## src/rtl/slot_sched_pkg.sv

```systemverilog
// Shared widths and helpers for the slot allocator and its round-robin pickers.
package slot_sched_pkg;

    localparam int DEF_NUM_SLOTS = 8;
    localparam int DEF_NUM_REQ   = 2;
    localparam int MAX_SLOTS     = 256;

    // Index width that never collapses to zero bits for a single-entry range.
    function automatic int clog2_min1(input int n);
        return (n <= 1) ? 1 : $clog2(n);
    endfunction

    function automatic int popcount(input logic [MAX_SLOTS-1:0] v);
        int n;
        n = 0;
        for (int i = 0; i < MAX_SLOTS; i++) begin
            n += int'(v[i]);
        end
        return n;
    endfunction

endpackage

```

## src/rtl/rr_pick.sv

```systemverilog
// Combinational round-robin pick: first set bit of mask at or after ptr, wrapping.
module rr_pick
    import slot_sched_pkg::*;
#(
    parameter int N = 4,
    parameter int W = clog2_min1(N)
) (
    input  logic [N-1:0] mask,
    input  logic [W-1:0] ptr,
    output logic         found,
    output logic [W-1:0] idx
);

    int cand;

    // Walk from the farthest candidate back to ptr so the nearest hit wins.
    always_comb begin
        found = 1'b0;
        idx   = '0;
        cand  = 0;
        for (int i = N - 1; i >= 0; i--) begin
            cand = int'(ptr) + i;
            if (cand >= N) cand = cand - N;
            if (mask[cand]) begin
                found = 1'b1;
                idx   = W'(cand);
            end
        end
    end

endmodule

```

## src/rtl/slot_alloc_sched.sv

```systemverilog
// Free-slot allocator for the clock-crossing FIFO: round-robin requester and slot
// selection, drain-side releases, registered free mask/count and double-release flag.
module slot_alloc_sched
    import slot_sched_pkg::*;
#(
    parameter int NUM_SLOTS = DEF_NUM_SLOTS,
    parameter int NUM_REQ   = DEF_NUM_REQ,
    parameter int SLOT_W    = $clog2(NUM_SLOTS)
) (
    input  logic                               aclk,
    input  logic                               areset,
    input  logic [NUM_REQ-1:0]                 req,
    output logic [NUM_REQ-1:0]                 gnt,
    output logic [SLOT_W-1:0]                  gnt_slot,
    input  logic                               rel_valid,
    input  logic [SLOT_W-1:0]                  rel_slot,
    output logic [NUM_SLOTS-1:0]               free_mask,
    output logic [$clog2(NUM_SLOTS+1)-1:0]     free_count,
    output logic                               full_alloc,
    output logic                               err_double_release
);

    localparam int CNT_W = $clog2(NUM_SLOTS + 1);
    localparam int RP_W  = clog2_min1(NUM_REQ);

    logic [NUM_REQ-1:0]   gnt_q, gnt_d;
    logic [SLOT_W-1:0]    gnt_slot_q, gnt_slot_d;
    logic [NUM_SLOTS-1:0] free_mask_q, free_mask_d;
    logic [CNT_W-1:0]     free_count_q, free_count_d;
    logic                 full_q, full_d;
    logic                 err_q, err_d;
    logic [RP_W-1:0]      rp_q, rp_d;
    logic [SLOT_W-1:0]    sp_q, sp_d;

    logic [NUM_REQ-1:0]   elig;
    logic                 req_found, slot_found, do_grant, rel_ok;
    logic [RP_W-1:0]      win;
    logic [SLOT_W-1:0]    slot;
    logic [MAX_SLOTS-1:0] mask_wide;

    // A requester that is seeing its grant this cycle cannot win again.
    assign elig = req & ~gnt_q;

    rr_pick #(.N(NUM_REQ), .W(RP_W)) u_req_pick (
        .mask  (elig),
        .ptr   (rp_q),
        .found (req_found),
        .idx   (win)
    );

    rr_pick #(.N(NUM_SLOTS), .W(SLOT_W)) u_slot_pick (
        .mask  (free_mask_q),
        .ptr   (sp_q),
        .found (slot_found),
        .idx   (slot)
    );

    always_comb begin
        do_grant     = req_found & slot_found;
        rel_ok       = rel_valid && (int'(rel_slot) < NUM_SLOTS) && !free_mask_q[rel_slot];
        free_mask_d  = free_mask_q;
        if (do_grant) free_mask_d[slot] = 1'b0;
        if (rel_ok)   free_mask_d[rel_slot] = 1'b1;
        mask_wide    = '0;
        mask_wide[NUM_SLOTS-1:0] = free_mask_d;
        free_count_d = CNT_W'(popcount(mask_wide));
        full_d       = (free_count_d == '0);
        err_d        = rel_valid & ~rel_ok;
        gnt_d        = '0;
        gnt_slot_d   = '0;
        rp_d         = rp_q;
        sp_d         = sp_q;
        if (do_grant) begin
            gnt_d[win] = 1'b1;
            gnt_slot_d = slot;
            rp_d       = (int'(win) == NUM_REQ - 1) ? '0 : win + 1'b1;
            sp_d       = (int'(slot) == NUM_SLOTS - 1) ? '0 : slot + 1'b1;
        end
    end

    always_ff @(posedge aclk or posedge areset) begin
        if (areset) begin
            gnt_q        <= '0;
            gnt_slot_q   <= '0;
            free_mask_q  <= '1;
            free_count_q <= CNT_W'(NUM_SLOTS);
            full_q       <= 1'b0;
            err_q        <= 1'b0;
            rp_q         <= '0;
            sp_q         <= '0;
        end else begin
            gnt_q        <= gnt_d;
            gnt_slot_q   <= gnt_slot_d;
            free_mask_q  <= free_mask_d;
            free_count_q <= free_count_d;
            full_q       <= full_d;
            err_q        <= err_d;
            rp_q         <= rp_d;
            sp_q         <= sp_d;
        end
    end

    assign gnt                = gnt_q;
    assign gnt_slot           = gnt_slot_q;
    assign free_mask          = free_mask_q;
    assign free_count         = free_count_q;
    assign full_alloc         = full_q;
    assign err_double_release = err_q;

endmodule

```

## config.mk

```make
export PLATFORM = ihp-sg13g2
export DESIGN_NAME = slot_alloc_sched
export DESIGN_NICKNAME = d
export VERILOG_FILES = /design/src/rtl/slot_sched_pkg.sv /design/src/rtl/rr_pick.sv /design/src/rtl/slot_alloc_sched.sv
export SDC_FILE = /design/constraint.sdc
export NUM_CORES = 1
export LEC_CHECK = 0
export ABC_AREA = 1
export BUFFER_PORTS_ARGS = -buffer_cell sg13g2_buf_4
export CORE_UTILIZATION = 60
export DETAILED_ROUTE_END_ITERATION = 10
export GPL_ROUTABILITY_DRIVEN = 0
export PLACE_DENSITY_LB_ADDON = 0.25
export SLEW_MARGIN = 15
export SYNTH_ARGS = -nofsm -noshare
export SYNTH_HDL_FRONTEND = slang
export SYNTH_SLANG_ARGS = --single-unit
```

## constraint.sdc

```tcl
create_clock -name aclk -period 5.2 [get_ports aclk]
set_clock_uncertainty 0.1 [all_clocks]
set_input_delay 0.26 -clock aclk [delete_from_list [all_inputs] [get_ports aclk]]
set_output_delay 0.26 -clock aclk [all_outputs]
set_load 0.01 [all_outputs]
```

# Word level (Yosys, flattened, before mapping)
# Index checks and enable logic that the tools add are counted.
[totals]
wordCells = 150
register_bits = 23
[classes]
n_bitwise = 8
n_lt_le_gt_ge = 26
n_eq_ne = 1
n_reduce_logical = 6
n_addsub = 27
n_mux = 74
[op_table]
columns = ["op", "count"]
rows = [
  ["32-bit two-way mux", 10],
  ["32-bit by 5-bit less-than comparator with 1-bit output, second input constant", 8],
  ["32-bit by 5-bit greater-or-equal comparator with 1-bit output, second input constant", 7],
  ["32-bit by 5-bit subtractor with 32-bit output, second input constant", 7],
  ["32-bit by 3-bit less-than comparator with 1-bit output, second input constant", 2],
  ["1-bit two-way mux", 39],
  ["32-bit by 3-bit greater-or-equal comparator with 1-bit output, second input constant", 1],
  ["32-bit by 3-bit subtractor with 32-bit output, second input constant", 1],
  ["3-bit two-way mux", 10],
  ["1-bit binary-select mux with 3-bit select", 9],
  ["3-bit by 3-bit adder with 4-bit output, second input constant", 4],
  ["4-bit by 1-bit adder with 4-bit output", 4],
  ["8-bit two-way mux", 2],
  ["3-bit by 2-bit adder with 4-bit output, second input constant", 2],
  ["8-bit bitwise AND", 1],
  ["3-bit by 4-bit less-than comparator with 1-bit output, second input constant", 2],
  ["8-bit NOT", 1],
  ["8-bit OR", 1],
  ["1-bit demux with 3-bit select", 2],
  ["3-bit by 1-bit greater-or-equal comparator with 1-bit output, second input constant", 2],
  ["3-bit by 4-bit subtractor with 5-bit output, second input constant", 1],
  ["3-bit by 1-bit adder with 4-bit output", 1],
  ["3-bit by 1-bit adder with 4-bit output, second input constant", 1],
  ["3-bit by 4-bit greater-or-equal comparator with 1-bit output, second input constant", 1],
  ["other kinds (19)", 23],
]

# Depth between registers and ports, before layout
# Gate-level depths: netlist of run 1.
[logic_depth]
depth_word = 31
mapped_depth = 32
depth_no_buf = 31

# Modules after synthesis
# Synthesis of run 1 repeated with hierarchy kept, for this count alone.
[unflattened]
cells_unflattened = 343
hier_area_um2 = 3864.4
[by_module_without_submodules]
columns = ["module", "seq_area_each_um2", "area_each_um2", "cells_each", "instances"]
rows = [
  ["slot_alloc_sched", 1126.7, 2445.6, 180, 1],
  ["rr_pick (u_slot_pick)", 0.0, 1377.1, 159, 1],
  ["rr_pick (u_req_pick)", 0.0, 41.7, 4, 1],
]

# Worst setup path before layout of run 1
# OpenSTA, ideal clock, no wires.
[synth_timing]
path_kind = "flip-flop to flip-flop"
start = "register sp_q[0]"
end = "register free_count_q[2] (netlist: free_count[2])"
n_path_buf = 1
required_time_ps = 4982
arrival_ps = 2274
stages_incl_launch_ff = 29
setup_time_ps = 118
setup_slack_ps = 2708
synth_period_minus_slack_ps = 2492
cell_sequence = "dfrbpq_1 -> buf_16 -> xor2_1 -> nand2_1 -> nand2_2 -> inv_1 -> nand2_2 -> nand2_2 -> nor2_2 -> nor2b_1 -> o21ai_1 -> nand2_2 -> nand2_2 -> nor2_2 -> nand2_2 -> nand2_1 -> nand2b_2 -> nand2_2 -> nand3_1 -> nand3_1 -> inv_1 -> a21oi_1 -> xnor2_1 -> inv_2 -> xnor2_1 -> nor2_1 -> nand2_2 -> nand2_2 -> nand2_2"
[synth_via]
elab_chain_len = 30
elab_cells_between_ends = 89
cone_classes = "add/sub (22); order compare (10); mux (52); bitwise (4); reduce/logical (1)"
[synth_lines]
columns = ["element", "line_no", "source"]
rows = [
  ["from (decl)", "slot_alloc_sched.sv:33", "logic [SLOT_W-1:0] sp_q, sp_d;"],
  ["from (signal assigned)", "slot_alloc_sched.sv:99", "sp_q <= sp_d;"],
  ["3-bit by 3-bit adder with 4-bit output", "rr_pick.sv:22", "cand = int'(ptr) + i;"],
  ["32-bit by 5-bit subtractor with 32-bit output or 32-bit by 5-bit greater-or-equal comparator with 1-bit output (tied branches)", "rr_pick.sv:23", "if (cand >= N) cand = cand - N;"],
  ["32-bit two-way mux", "rr_pick.sv:23", ""],
  ["1-bit binary-select mux with 3-bit select", "rr_pick.sv:24", "if (mask[cand]) begin"],
  ["1-bit two-way mux (implied by the code) (2 in series)", "rr_pick.sv:24", ""],
  ["3-bit two-way mux (8 in series)", "rr_pick.sv:24", ""],
  ["3-bit by 4-bit less-than comparator with 1-bit output (implied by the code) or 3-bit by 1-bit greater-or-equal comparator with 1-bit output (tied branches)", "slot_alloc_sched.sv:62", "if (do_grant) free_mask_d[slot] = 1'b0;"],
  ["1-bit logical AND (implied by the code)", "slot_alloc_sched.sv:62", ""],
  ["(+5 left out)", "--", ""],
  ["8-bit OR (no source line)", "--", ""],
  ["8-bit two-way mux (*)", "slot_alloc_sched.sv:63", "if (rel_ok) free_mask_d[rel_slot] = 1'b1;"],
  ["1-bit by 1-bit adder with 2-bit output", "slot_sched_pkg.sv:17", "n += int'(v[i]);"],
  ["2-bit by 1-bit adder with 3-bit output", "slot_sched_pkg.sv:17", ""],
  ["3-bit by 1-bit adder with 4-bit output", "slot_sched_pkg.sv:17", ""],
  ["4-bit by 1-bit adder with 4-bit output (3 in series)", "slot_sched_pkg.sv:17", ""],
  ["4-bit by 1-bit adder with 4-bit output (*)", "slot_sched_pkg.sv:17", ""],
  ["via free_count_d[2]", "slot_alloc_sched.sv:29", "logic [CNT_W-1:0] free_count_q, free_count_d;"],
  ["to (signal assigned)", "slot_alloc_sched.sv:86", "free_count_q <= CNT_W'(NUM_SLOTS);"],
  ["to (signal assigned)", "slot_alloc_sched.sv:95", "free_count_q <= free_count_d;"],
  ["to (decl)", "slot_alloc_sched.sv:29", ""],
]
# Mark *: on every way through the listed nets, which the timed path passes. The rest lies on a longest branch. The select of a mux whose other input is x is not followed.
# A chain may end at the register's enable or synchronous reset.

# Worst setup path in the final report of run 1
[layout_timing]
start = "register sp_q[0]"
end = "register full_q (netlist: full_alloc)"
[layout_via]
elab_chain_len = 31
elab_cells_between_ends = 90
cone_classes = "add/sub (22); order compare (10); mux (52); bitwise (4); reduce/logical (2)"
[layout_lines]
columns = ["element", "line_no", "source"]
rows = [
  ["3-bit by 3-bit adder with 4-bit output", "rr_pick.sv:22", ""],
  ["32-bit by 5-bit subtractor with 32-bit output or 32-bit by 5-bit greater-or-equal comparator with 1-bit output (tied branches)", "rr_pick.sv:23", ""],
  ["32-bit two-way mux", "rr_pick.sv:23", ""],
  ["1-bit binary-select mux with 3-bit select", "rr_pick.sv:24", ""],
  ["1-bit two-way mux (implied by the code) (2 in series)", "rr_pick.sv:24", ""],
  ["3-bit two-way mux (8 in series)", "rr_pick.sv:24", ""],
  ["3-bit by 4-bit less-than comparator with 1-bit output (implied by the code) or 3-bit by 1-bit greater-or-equal comparator with 1-bit output (tied branches)", "slot_alloc_sched.sv:62", ""],
  ["1-bit logical AND (implied by the code)", "slot_alloc_sched.sv:62", ""],
  ["(+6 left out)", "--", ""],
  ["8-bit two-way mux (*)", "slot_alloc_sched.sv:63", ""],
  ["1-bit by 1-bit adder with 2-bit output", "slot_sched_pkg.sv:17", ""],
  ["2-bit by 1-bit adder with 3-bit output", "slot_sched_pkg.sv:17", ""],
  ["3-bit by 1-bit adder with 4-bit output", "slot_sched_pkg.sv:17", ""],
  ["4-bit by 1-bit adder with 4-bit output (3 in series)", "slot_sched_pkg.sv:17", ""],
  ["4-bit by 1-bit adder with 4-bit output (*)", "slot_sched_pkg.sv:17", ""],
  ["4-bit zero test (*)", "slot_alloc_sched.sv:67", "full_d = (free_count_d == '0);"],
  ["via full_d", "slot_alloc_sched.sv:30", "logic full_q, full_d;"],
  ["to (signal assigned)", "slot_alloc_sched.sv:96", "full_q <= full_d;"],
  ["to (decl)", "slot_alloc_sched.sv:30", ""],
]
# Marks and branches as above.

==> results of run 1 <==
[synth_stat cells]
| master | count | area share, % |
|---|---|---|
| xor2_1 | 1 | 0.40 |
| and3_1 | 1 | 0.35 |
| buf_16 | 2 | 2.5 |
| xnor2_1 | 6 | 2.4 |
| nand2_2 | 17 | 5.1 |
| nor2_1 | 24 | 4.8 |
| nor2_2 | 7 | 2.1 |
| a21oi_2 | 6 | 2.4 |
| and2_1 | 2 | 0.50 |
| buf_8 | 1 | 0.65 |
| nand2b_2 | 1 | 0.40 |
| nand2_1 | 81 | 16 |
| nor2b_2 | 2 | 0.70 |
| nand3_1 | 41 | 10 |
| a21o_1 | 1 | 0.35 |
| and4_1 | 1 | 0.40 |
| a22oi_1 | 7 | 2.1 |
| nand3b_1 | 1 | 0.35 |
| a21oi_1 | 12 | 3.0 |
| inv_2 | 4 | 0.80 |
| nor3_1 | 1 | 0.25 |
| nand2b_1 | 2 | 0.50 |
| o21ai_1 | 9 | 2.3 |
| inv_1 | 40 | 6.0 |
| inv_4 | 1 | 0.30 |
| dfrbpq_1 | 23 | 31 |
| a221oi_1 | 1 | 0.40 |
| nor2b_1 | 14 | 3.5 |
[worst max-delay path, delay by kind of cell (launching register included)]
kind	cells	cell delay, ns
DFF	1	0.23
AOI/OAI and AO/OA	1	0.13
buffers and inverters	3	0.28
and+or+nand+nor	23	1.80
xor gates and xnor gates	2	0.43
[stage by stage]
| stage | instance area [um^2] | setup slack, ns |
|---|---|---|
| final | 4013 | 2.100 |
| after global routing | 4013 | 1.777 |
| after CTS | 4013 | 2.125 |
| after detailed placement | 3935 | 2.139 |
| after global placement | 3935 | 2.252 |
| after floorplan | 3629 | 2.708 |
[layout by cell type, fill, tap and decap left out]
| cell | instances |
|---|---|
| and4_1 | 1 |
| inv_2 | 4 |
| nand2b_1 | 2 |
| buf_1 | 6 |
| nand2_1 | 81 |
| xor2_1 | 1 |
| nor2_2 | 7 |
| inv_1 | 41 |
| nand2_2 | 17 |
| nor2_1 | 24 |
| nand2b_2 | 1 |
| and2_1 | 2 |
| a21oi_2 | 6 |
| a221oi_1 | 1 |
| nand3_1 | 41 |
| buf_4 | 31 |
| xnor2_1 | 6 |
| and3_1 | 1 |
| nor2b_1 | 14 |
| a21o_1 | 1 |
| inv_4 | 1 |
| dfrbpq_1 | 23 |
| a21oi_1 | 12 |
| nor3_1 | 1 |
| a22oi_1 | 7 |
| nand3b_1 | 1 |
| nor2b_2 | 2 |
| o21ai_1 | 9 |
[state kept, by name (all words and copies together), names as in the netlist]
name	count
full_alloc	1
gnt_slot	3
free_count	4
err_double_release	1
gnt	2
free_mask	8
sp_q	3
rp_q	1
[cells by family (layout without fill, tap and decap cells)]
group / Yosys count / after routing / synth area share, %
xor+xnor: 7 / 7 / 2.800
compound gates: 36 / 36 / 10.49
buf+inv: 48 / 83 / 10.25
simple gates: 195 / 195 / 45.40
flops: 23 / 23 / 31.05
[worst min-delay path by stage]
stage / endpoint / startpoint / depth (start not counted)
CTS: err_double_release / rel_valid / 2
floorplan: rp_q / rp_q / 1
detailed placement: rp_q / rp_q / 1
global placement: rp_q / rp_q / 1
finish: err_double_release / rel_valid / 2
global route: err_double_release / rel_valid / 2
[metal layers]
metal,track usage [%],up-vias,part of all wire [%]
Metal5,0,-,0.15
Metal4,0.03820,3,3.7
Metal1,-,1078,-
Metal3,11.37,58,42
Metal2,18.64,865,54
[cell type report]
cell class                 instances  area share [%]
clock buffer                       5           1.808
sequential                        23           28.07
clock inverter                     1          0.1356
timing repair buffer              32           10.49
inverter                          45           6.420
multi-input combinational        238           53.07
==> impl_results.md, run 1 <==
* Total Die Area at roughly 13000 um^2
* Filler cell count at between 200 and 300
* Area Overhead vs Synth at 10.60%
* DRT antenna net count at 0
* Relative slew margins at around 88%
* Startpoint class of the critical path: flip-flop
* Crit path DAT at 3.07 ns
* Total Neg Setup Slack at 0 ns
* Core area at a little under 6000 um^2
* R2R Setup Slk at 2.10 ns
* Finished Layout Cells at between 300 and 400
* Syn Nets at ~320
* Layout cell share with drive strength beyond 1 at around a fifth
* Post-CTS Setup Inserts at 0
* Skew-Pair Late Insertion Delay at about 0.19 ns
* Tap cells at 0
* FMAX at ~320 MHz
* Grt ovf at 0
* # diodes at 0
* Cell repeated most along the worst path: nand2_1
* Req. time, crit path at 5.17 ns
* Max clock buf depth at 2
* Chip Width at 112.8 um
* Fin crit share at between 50% and 60%
* Post_cts resized at 0
* Max-cap violations at 0
* Crit-path max cell delay at 0.31 ns
* Min-Delay Path Class: in -> reg
* DRT iter0 DRCs at between 80 and 90
* Min Hold Slack at 0.1246 ns
* Yosys cell types at 28
* Dpl cells at roughly 340
* Reg-to-Reg Start: sp_q[0]
* RSZ-0062 raised after global routing: false
* Iteration count of the initial detailed-routing pass at 4
* Max-fanout violation count at 0
* Final setup fails at 0
* Pin count of the biggest net entering global routing at 9
* Post-route minimum period at approximately 3.1 ns
* Reg area at 1127 um^2
* FF-to-FF End: full_alloc
* Count of clock tree sinks at 23
* Port bufs at 26
* WL final at 6641 um
* Initial antenna violation count at 0
* Critical path class: reg -> reg
* HPWL after DPL at 5627 um
* Drt wl/cell at 19.31 um
* Hold-fix buffers at CTS at 0
* R2R cell count at 29
* Worst path slowest cell: xnor2_1
* # DRC at 0
* GRT Resource Usage Total at about 7.3%
* I/O Pins at 27
* Synth warn at 1
* Least-Margin Pin Slew at roughly 0.31 ns
* Worst Setup End Kind: flip-flop
* Via density at 5.826
* Footprint of the multi-input gates at ~2100 um^2
* Worst-path fanout max at 7
* Metal4 wire len at 249 um
* Deepest level of the CTS H-tree at 2
* CTS tree: built
* Global-route wire length before repair at between 10000 and 15000 um
* Mapped Cells at ~300
* Die height at approximately 110 um
* Crit path from: sp_q[0]
* Vias in the first global route at 1898
* Yosys reg bits at 23
* NumNets Final at roughly 350
* DR WL Metal3 at between 2000 and 3000 um
* Status: complete, no violations
* Post-Synthesis Cell Area at approximately 3600 um^2
* Critical Path End: full_alloc
* Post-synthesis sequential area ratio at 31.05%
* Clock Pin Slew Worst Setup and Hold Paths at around 0.050 ns
* Wire length on Metal2 at about 3600 um
* Final hold violation count at 0
* Starting density of the core at 62.11%
* Final Util at about 69%
* Via Count at about 2000
* Cell Rows at 20
* Root Driver: buf_4
* TritonCTS Buffers at 5
* Max Slew Vio Count at 0
* Avg Cell Area, Syn at 11.74 um^2
Power of run 1 is not shown: default switching activity piles up to over one toggle a cycle in this logic, so the estimate is an artifact.
==> run 2, diff against run 1 <==
==> constraint.sdc (replaced) <==
create_clock -name aclk -period 3.08 [get_ports aclk]
set_clock_uncertainty 0.1 [all_clocks]
set_input_delay 0.154 -clock aclk [delete_from_list [all_inputs] [get_ports aclk]]
set_output_delay 0.154 -clock aclk [all_outputs]
set_load 0.01 [all_outputs]
==> impl_results.md, run 2 (synthesized netlist as in run 1, its figures left out) <==
* Commonest non-fill, non-tap cell in the layout: nand2_1
* Final setup fails at 1
* Cell Rows at 20
* Deepest level of the CTS H-tree at 2
* Worst-path fanout max at 8
* Metal4 wire len at 415 um
* Starting density of the core at ~62%
* Hold-fix buffers at CTS at 0
* Die height at between 100 and 150 um
* Iteration count of the initial detailed-routing pass at 4
* Count of clock tree sinks at 23
* Port bufs at 26
* Cell repeated most along the worst path: nand3_1
* Worst path slowest cell: dfrbpq_2
* Critical path class: reg -> reg
* WL final at ~7600 um
* Vias in the first global route at roughly 1900
* TritonCTS Buffers at 5
* Max-cap violations at 0
* Reg-to-Reg Start: sp_q[0]
* R2R cell count at 29
* I/O Pins at 27
* Req. time, crit path at between 3 and 4 ns
* Hold EP: err_double_release
* Startpoint class of the critical path: flip-flop
* Failing checks: setup timing
* DR WL Metal3 at 3045 um
* R2R Setup Slk at -0.02 ns
* PnR worst setup slack at -0.01732 ns
* Hold path start: rel_valid
* Global-route wire length before repair at about 11000 um
* Area Overhead vs Synth at 21.30%
* Wire length on Metal2 at between 4000 and 5000 um
* Most frequent cells in the layout: 71 x nand2_1, 41 x nand3_1, 38 x inv_1
* Chip Width at roughly 110 um
* Min-Delay Path Class: in -> reg
* CTS tree: built
* Final hold violation count at 0
* Core area at 5842 um^2
* HPWL after DPL at roughly 5600 um
* Clock Pin Slew Worst Setup and Hold Paths at approximately 0.050 ns
* DRT iter0 DRCs at around 130
* Grt ovf at 0
* Pin count of the biggest net entering global routing at 9
* Worst Setup End Kind: flip-flop
* Least-Margin Pin Slew at roughly 0.27 ns
* Layout cell share with drive strength beyond 1 at between 20% and 30%
* Post-route minimum period at between 3 and 4 ns
* Initial antenna violation count at 0
* WHS Path Cells at 2
* Status: finished, violations left
* Max-fanout violation count at 0
* Fin crit share at 100.6%
* Max Slew Vio Count at 0
* Total Neg Setup Slack at -0.01732 ns
* Root Driver: buf_4
* Filler cell count at between 200 and 300
* Bufs and invs on worst path at 6
* CP delay by family, top: simple AND/OR/NAND/NOR gates
* Crit-path max cell delay at 0.27 ns
* # diodes at 0
* Skew-Pair Late Insertion Delay at between 0.15 and 0.2 ns
* FF-to-FF End: full_alloc
* Crit path DAT at slightly above 3 ns
* NumNets Final at approximately 400
* Drt wl/cell at between 15 and 20 um
* Via Count at between 2000 and 2500
* Number of flip-flops in the largest register at 8
* Max clock buf depth at 2
* Tap cells at 0
* DRT antenna net count at 0
* Relative slew margins at between 80% and 90%
* GRT Resource Usage Total at 7.667%
* FMAX at roughly 320 MHz
* # DRC at 0
* Via density at between 5 and 6
* Total Die Area at roughly 13000 um^2
-- run 2: cell count changes in the layout (fill, tap and decap cells not counted), sizes merged --
cell and change:
buf +36
-- run 2: how the worst max path moves through the flow --
stage / start / to / slack [ns] / cells after the start
finish: sp_q[0] / full_alloc / -0.02 / 29
global route: sp_q[0] / full_alloc / -0.21 / 29
CTS: sp_q[0] / free_count[2] / 0.05 / 26
detailed placement: sp_q[0] / free_count[2] / 0.06 / 26
global placement: sp_q[0] / free_count[2] / 0.13 / 26
floorplan: sp_q[0] / free_count[2] / 0.59 / 28
-- run 2: repair_timing --
action                                  CTS  global route
gates resized for setup                   0            29
setup buffers                             0            36
endpoints found under the setup margin    0             5
-- run 2: cell type report --
| cell class | count | area, um^2 | area share (%) |
|---|---|---|---|
| multi-input cells | 238 | 2197 | 49.92 |
| flip-flops and latches | 23 | 1130 | 25.68 |
| repair buffers | 68 | 729.4 | 16.57 |
| inverters | 45 | 266.7 | 6.059 |
| clock buffers | 5 | 72.58 | 1.649 |
| clock inverters | 1 | 5.443 | 0.1237 |
-- run 2: per-layer routing --
layer / vias to the layer above / track usage, % / part of all wire, %
Metal1: 1146 / - / -
Metal2: 958 / 19.90 / 54
Metal3: 72 / 11.77 / 40
Metal4: 3 / 0 / 5.5
Metal5: - / 0 / 0.16
-- run 2: metrics by stage --
stage	hold slack, ns	cell area, um^2	cells	worst slack (ns)	util (%)
after CTS	0.01183	4013	344	0.05049	68.70
final	0.01836	4402	380	-0.01732	75.34
after global routing	0.006151	4402	380	-0.2136	75.34
after global placement	0.2018	3935	338	0.1319	67.36
after floorplan	0.1439	3629	309	0.5880	-
after detailed placement	0.2092	3935	338	0.06392	67.36
Power of run 2 is left out for the same reason.
==> run 3, diff against run 2 <==
--- a/config.mk
+++ b/config.mk
@@ -6,8 +6,8 @@
 export NUM_CORES = 1
 export LEC_CHECK = 0
 export ABC_AREA = 1
-export BUFFER_PORTS_ARGS = -buffer_cell sg13g2_buf_4
-export CORE_UTILIZATION = 60
+export BUFFER_PORTS_ARGS = -buffer_cell sg13g2_buf_2
+export CORE_UTILIZATION = 30
 export DETAILED_ROUTE_END_ITERATION = 10
 export GPL_ROUTABILITY_DRIVEN = 0
 export PLACE_DENSITY_LB_ADDON = 0.25
==> impl_results.md, run 3 (synthesized netlist as in run 1, its figures left out) <==
* Status: complete, no violations
* Tap cells at 0
* Crit path DAT at 2.88 ns
* Filler cell count at between 700 and 800
* DRT iter0 DRCs at slightly above 90
* Final setup fails at 0
* Req. time, crit path at approximately 3 ns
* GRT Resource Usage Total at 4.771%
* Hold EP: err_double_release
* Cell Rows at 28
* Startpoint class of the critical path: flip-flop
* Layout cell share with drive strength beyond 1 at 29.06%
* Final instance area at 4347 um^2
* NumNets Final at around 390
* Hold path start: rel_valid
* WL final at approximately 7800 um
* Commonest non-fill, non-tap cell in the layout: nand2_1
* TritonCTS Buffers at 5
* Post-route minimum period at 2.901 ns
* Number of flip-flops in the largest register at 8
* Worst Setup End Kind: flip-flop
* Total Neg Setup Slack at 0 ns
* Count of clock tree sinks at 23
* Placed cell area at 3825 um^2
* Max Slew Vio Count at 0
* Min-Delay Path Class: in -> reg
* Skew-Pair Late Insertion Delay at approximately 0.20 ns
* Drt wl/cell at 20.41 um
* FF-to-FF End: full_alloc
* I/O Pins at 27
* Finished Layout Cells at around 380
* Vias in the first global route at between 1500 and 2000
* Total Die Area at 21020 um^2
* Pin count of the biggest net entering global routing at 9
* Die height at 145.0 um
* R2R Setup Slk at 0.18 ns
* Deepest level of the CTS H-tree at 2
* Root Driver: buf_4
* Grt ovf at 0
* Fin crit share at between 90% and 100%
* Port bufs at 26
* R2R cell count at 26
* Critical path class: reg -> reg
* Via density at 5.665
* Relative slew margins at between 80 and 90%
* Max clock buf depth at 2
* Max-cap violations at 0
* Clock Pin Slew Worst Setup and Hold Paths at 0.05 ns
* Global-route wire length before repair at 11690 um
* HPWL after DPL at just over 6000 um
* # DRC at 0
* Reg-to-Reg Start: sp_q[0]
* Iteration count of the initial detailed-routing pass at 4
* Hold-fix buffers at CTS at 0
* Least-Margin Pin Slew at roughly 0.27 ns
* FMAX at between 300 and 400 MHz
* Max-fanout violation count at 0
* Chip Width at ~140 um
* Starting density of the core at 31.33%
* DRT antenna net count at 0
* Min Hold Slack at 0.01949 ns
* CTS tree: built
* Initial antenna violation count at 0
* RSZ-0062 raised after global routing: true
* Via Count at between 2000 and 2500
* Most frequent cells in the layout: 68 x nand2_1, 41 x nand3_1, 37 x inv_1
* Core area at 11580 um^2
* Dpl cells at 340
* # diodes at 0
* WHS Path Cells at 2
* Worst-path fanout max at 6
* Final hold violation count at 0
* Area Overhead vs Synth at 19.80%
-- run 3: cell types whose count changed in the layout (fill, tap and decap cells not counted), moves of 3 or more --
cell / delta
buf_2: +26
buf_4: -26
nand2_2: +3
nand2_1: -3
-- run 3: worst max-delay path by stage --
stage,from,to,slack [ns],depth (start not counted)
5_1_grt,free_mask[1],full_alloc,-0.09,27
6_report,sp_q[0],full_alloc,0.18,26
2_1_floorplan,sp_q[0],free_count[2],0.59,28
3_5_place_dp,sp_q[0],full_alloc,0.13,25
4_1_cts,sp_q[0],full_alloc,0.09,25
3_3_place_gp,sp_q[0],full_alloc,0.13,26
-- run 3: layout make-up --
class | count | area [um^2] | area share (%)
flip-flops and latches | 23 | 1132 | 26.04
clock buffers | 5 | 72.58 | 1.669
inverters | 45 | 264.9 | 6.093
repair buffers | 70 | 635.0 | 14.61
multi-input cells | 238 | 2237 | 51.46
clock inverters | 1 | 5.443 | 0.1252
-- run 3: through the flow --
| step | worst slack, ns | utilization, % |
|---|---|---|
| 2_1_floorplan | 0.5880 | - |
| 3_3_place_gp | 0.1300 | 33.02 |
| 3_5_place_dp | 0.1314 | 33.02 |
| 4_1_cts | 0.09464 | 33.69 |
| 5_1_grt | -0.08522 | 37.53 |
| 6_report | 0.1792 | 37.53 |
-- run 3: layer usage --
metal	share of wire, %	wire length [um]	GRT usage [%]
Metal2	56	4404	12.02
Metal3	42	3277	7.597
Metal4	1.5	115	0
Metal5	0	0	0
-- run 3: timing repair --
item                       4_1_cts  5_1_grt
setup buffers                    0       36
resized for setup                0       39
setup endpoints to repair        0        5
-- run 3: critical path, cell delays in order, from the launching register on --
cell and delay [ns]:
dfrbpq_2 0.22, buf_8 0.09, xor2_1 0.10, buf_2 0.11, nand2_1 0.06, nand2_2 0.07, o21ai_1 0.19, buf_1 0.12
a21oi_2 0.03, nand2_1 0.04, nand3_1 0.11, nand2_1 0.08, nand2_2 0.10, nor2_2 0.10, nand2_2 0.09, a21oi_2 0.11
nand2_2 0.07, nand3_1 0.08, nand3_1 0.13, nand3_1 0.10, nand3_1 0.16, a21oi_2 0.14, buf_1 0.10, nand2b_1 0.09
nor2b_2 0.11, nand2_2 0.05, nor2b_2 0.04
Power of run 3 is left out for the same reason.
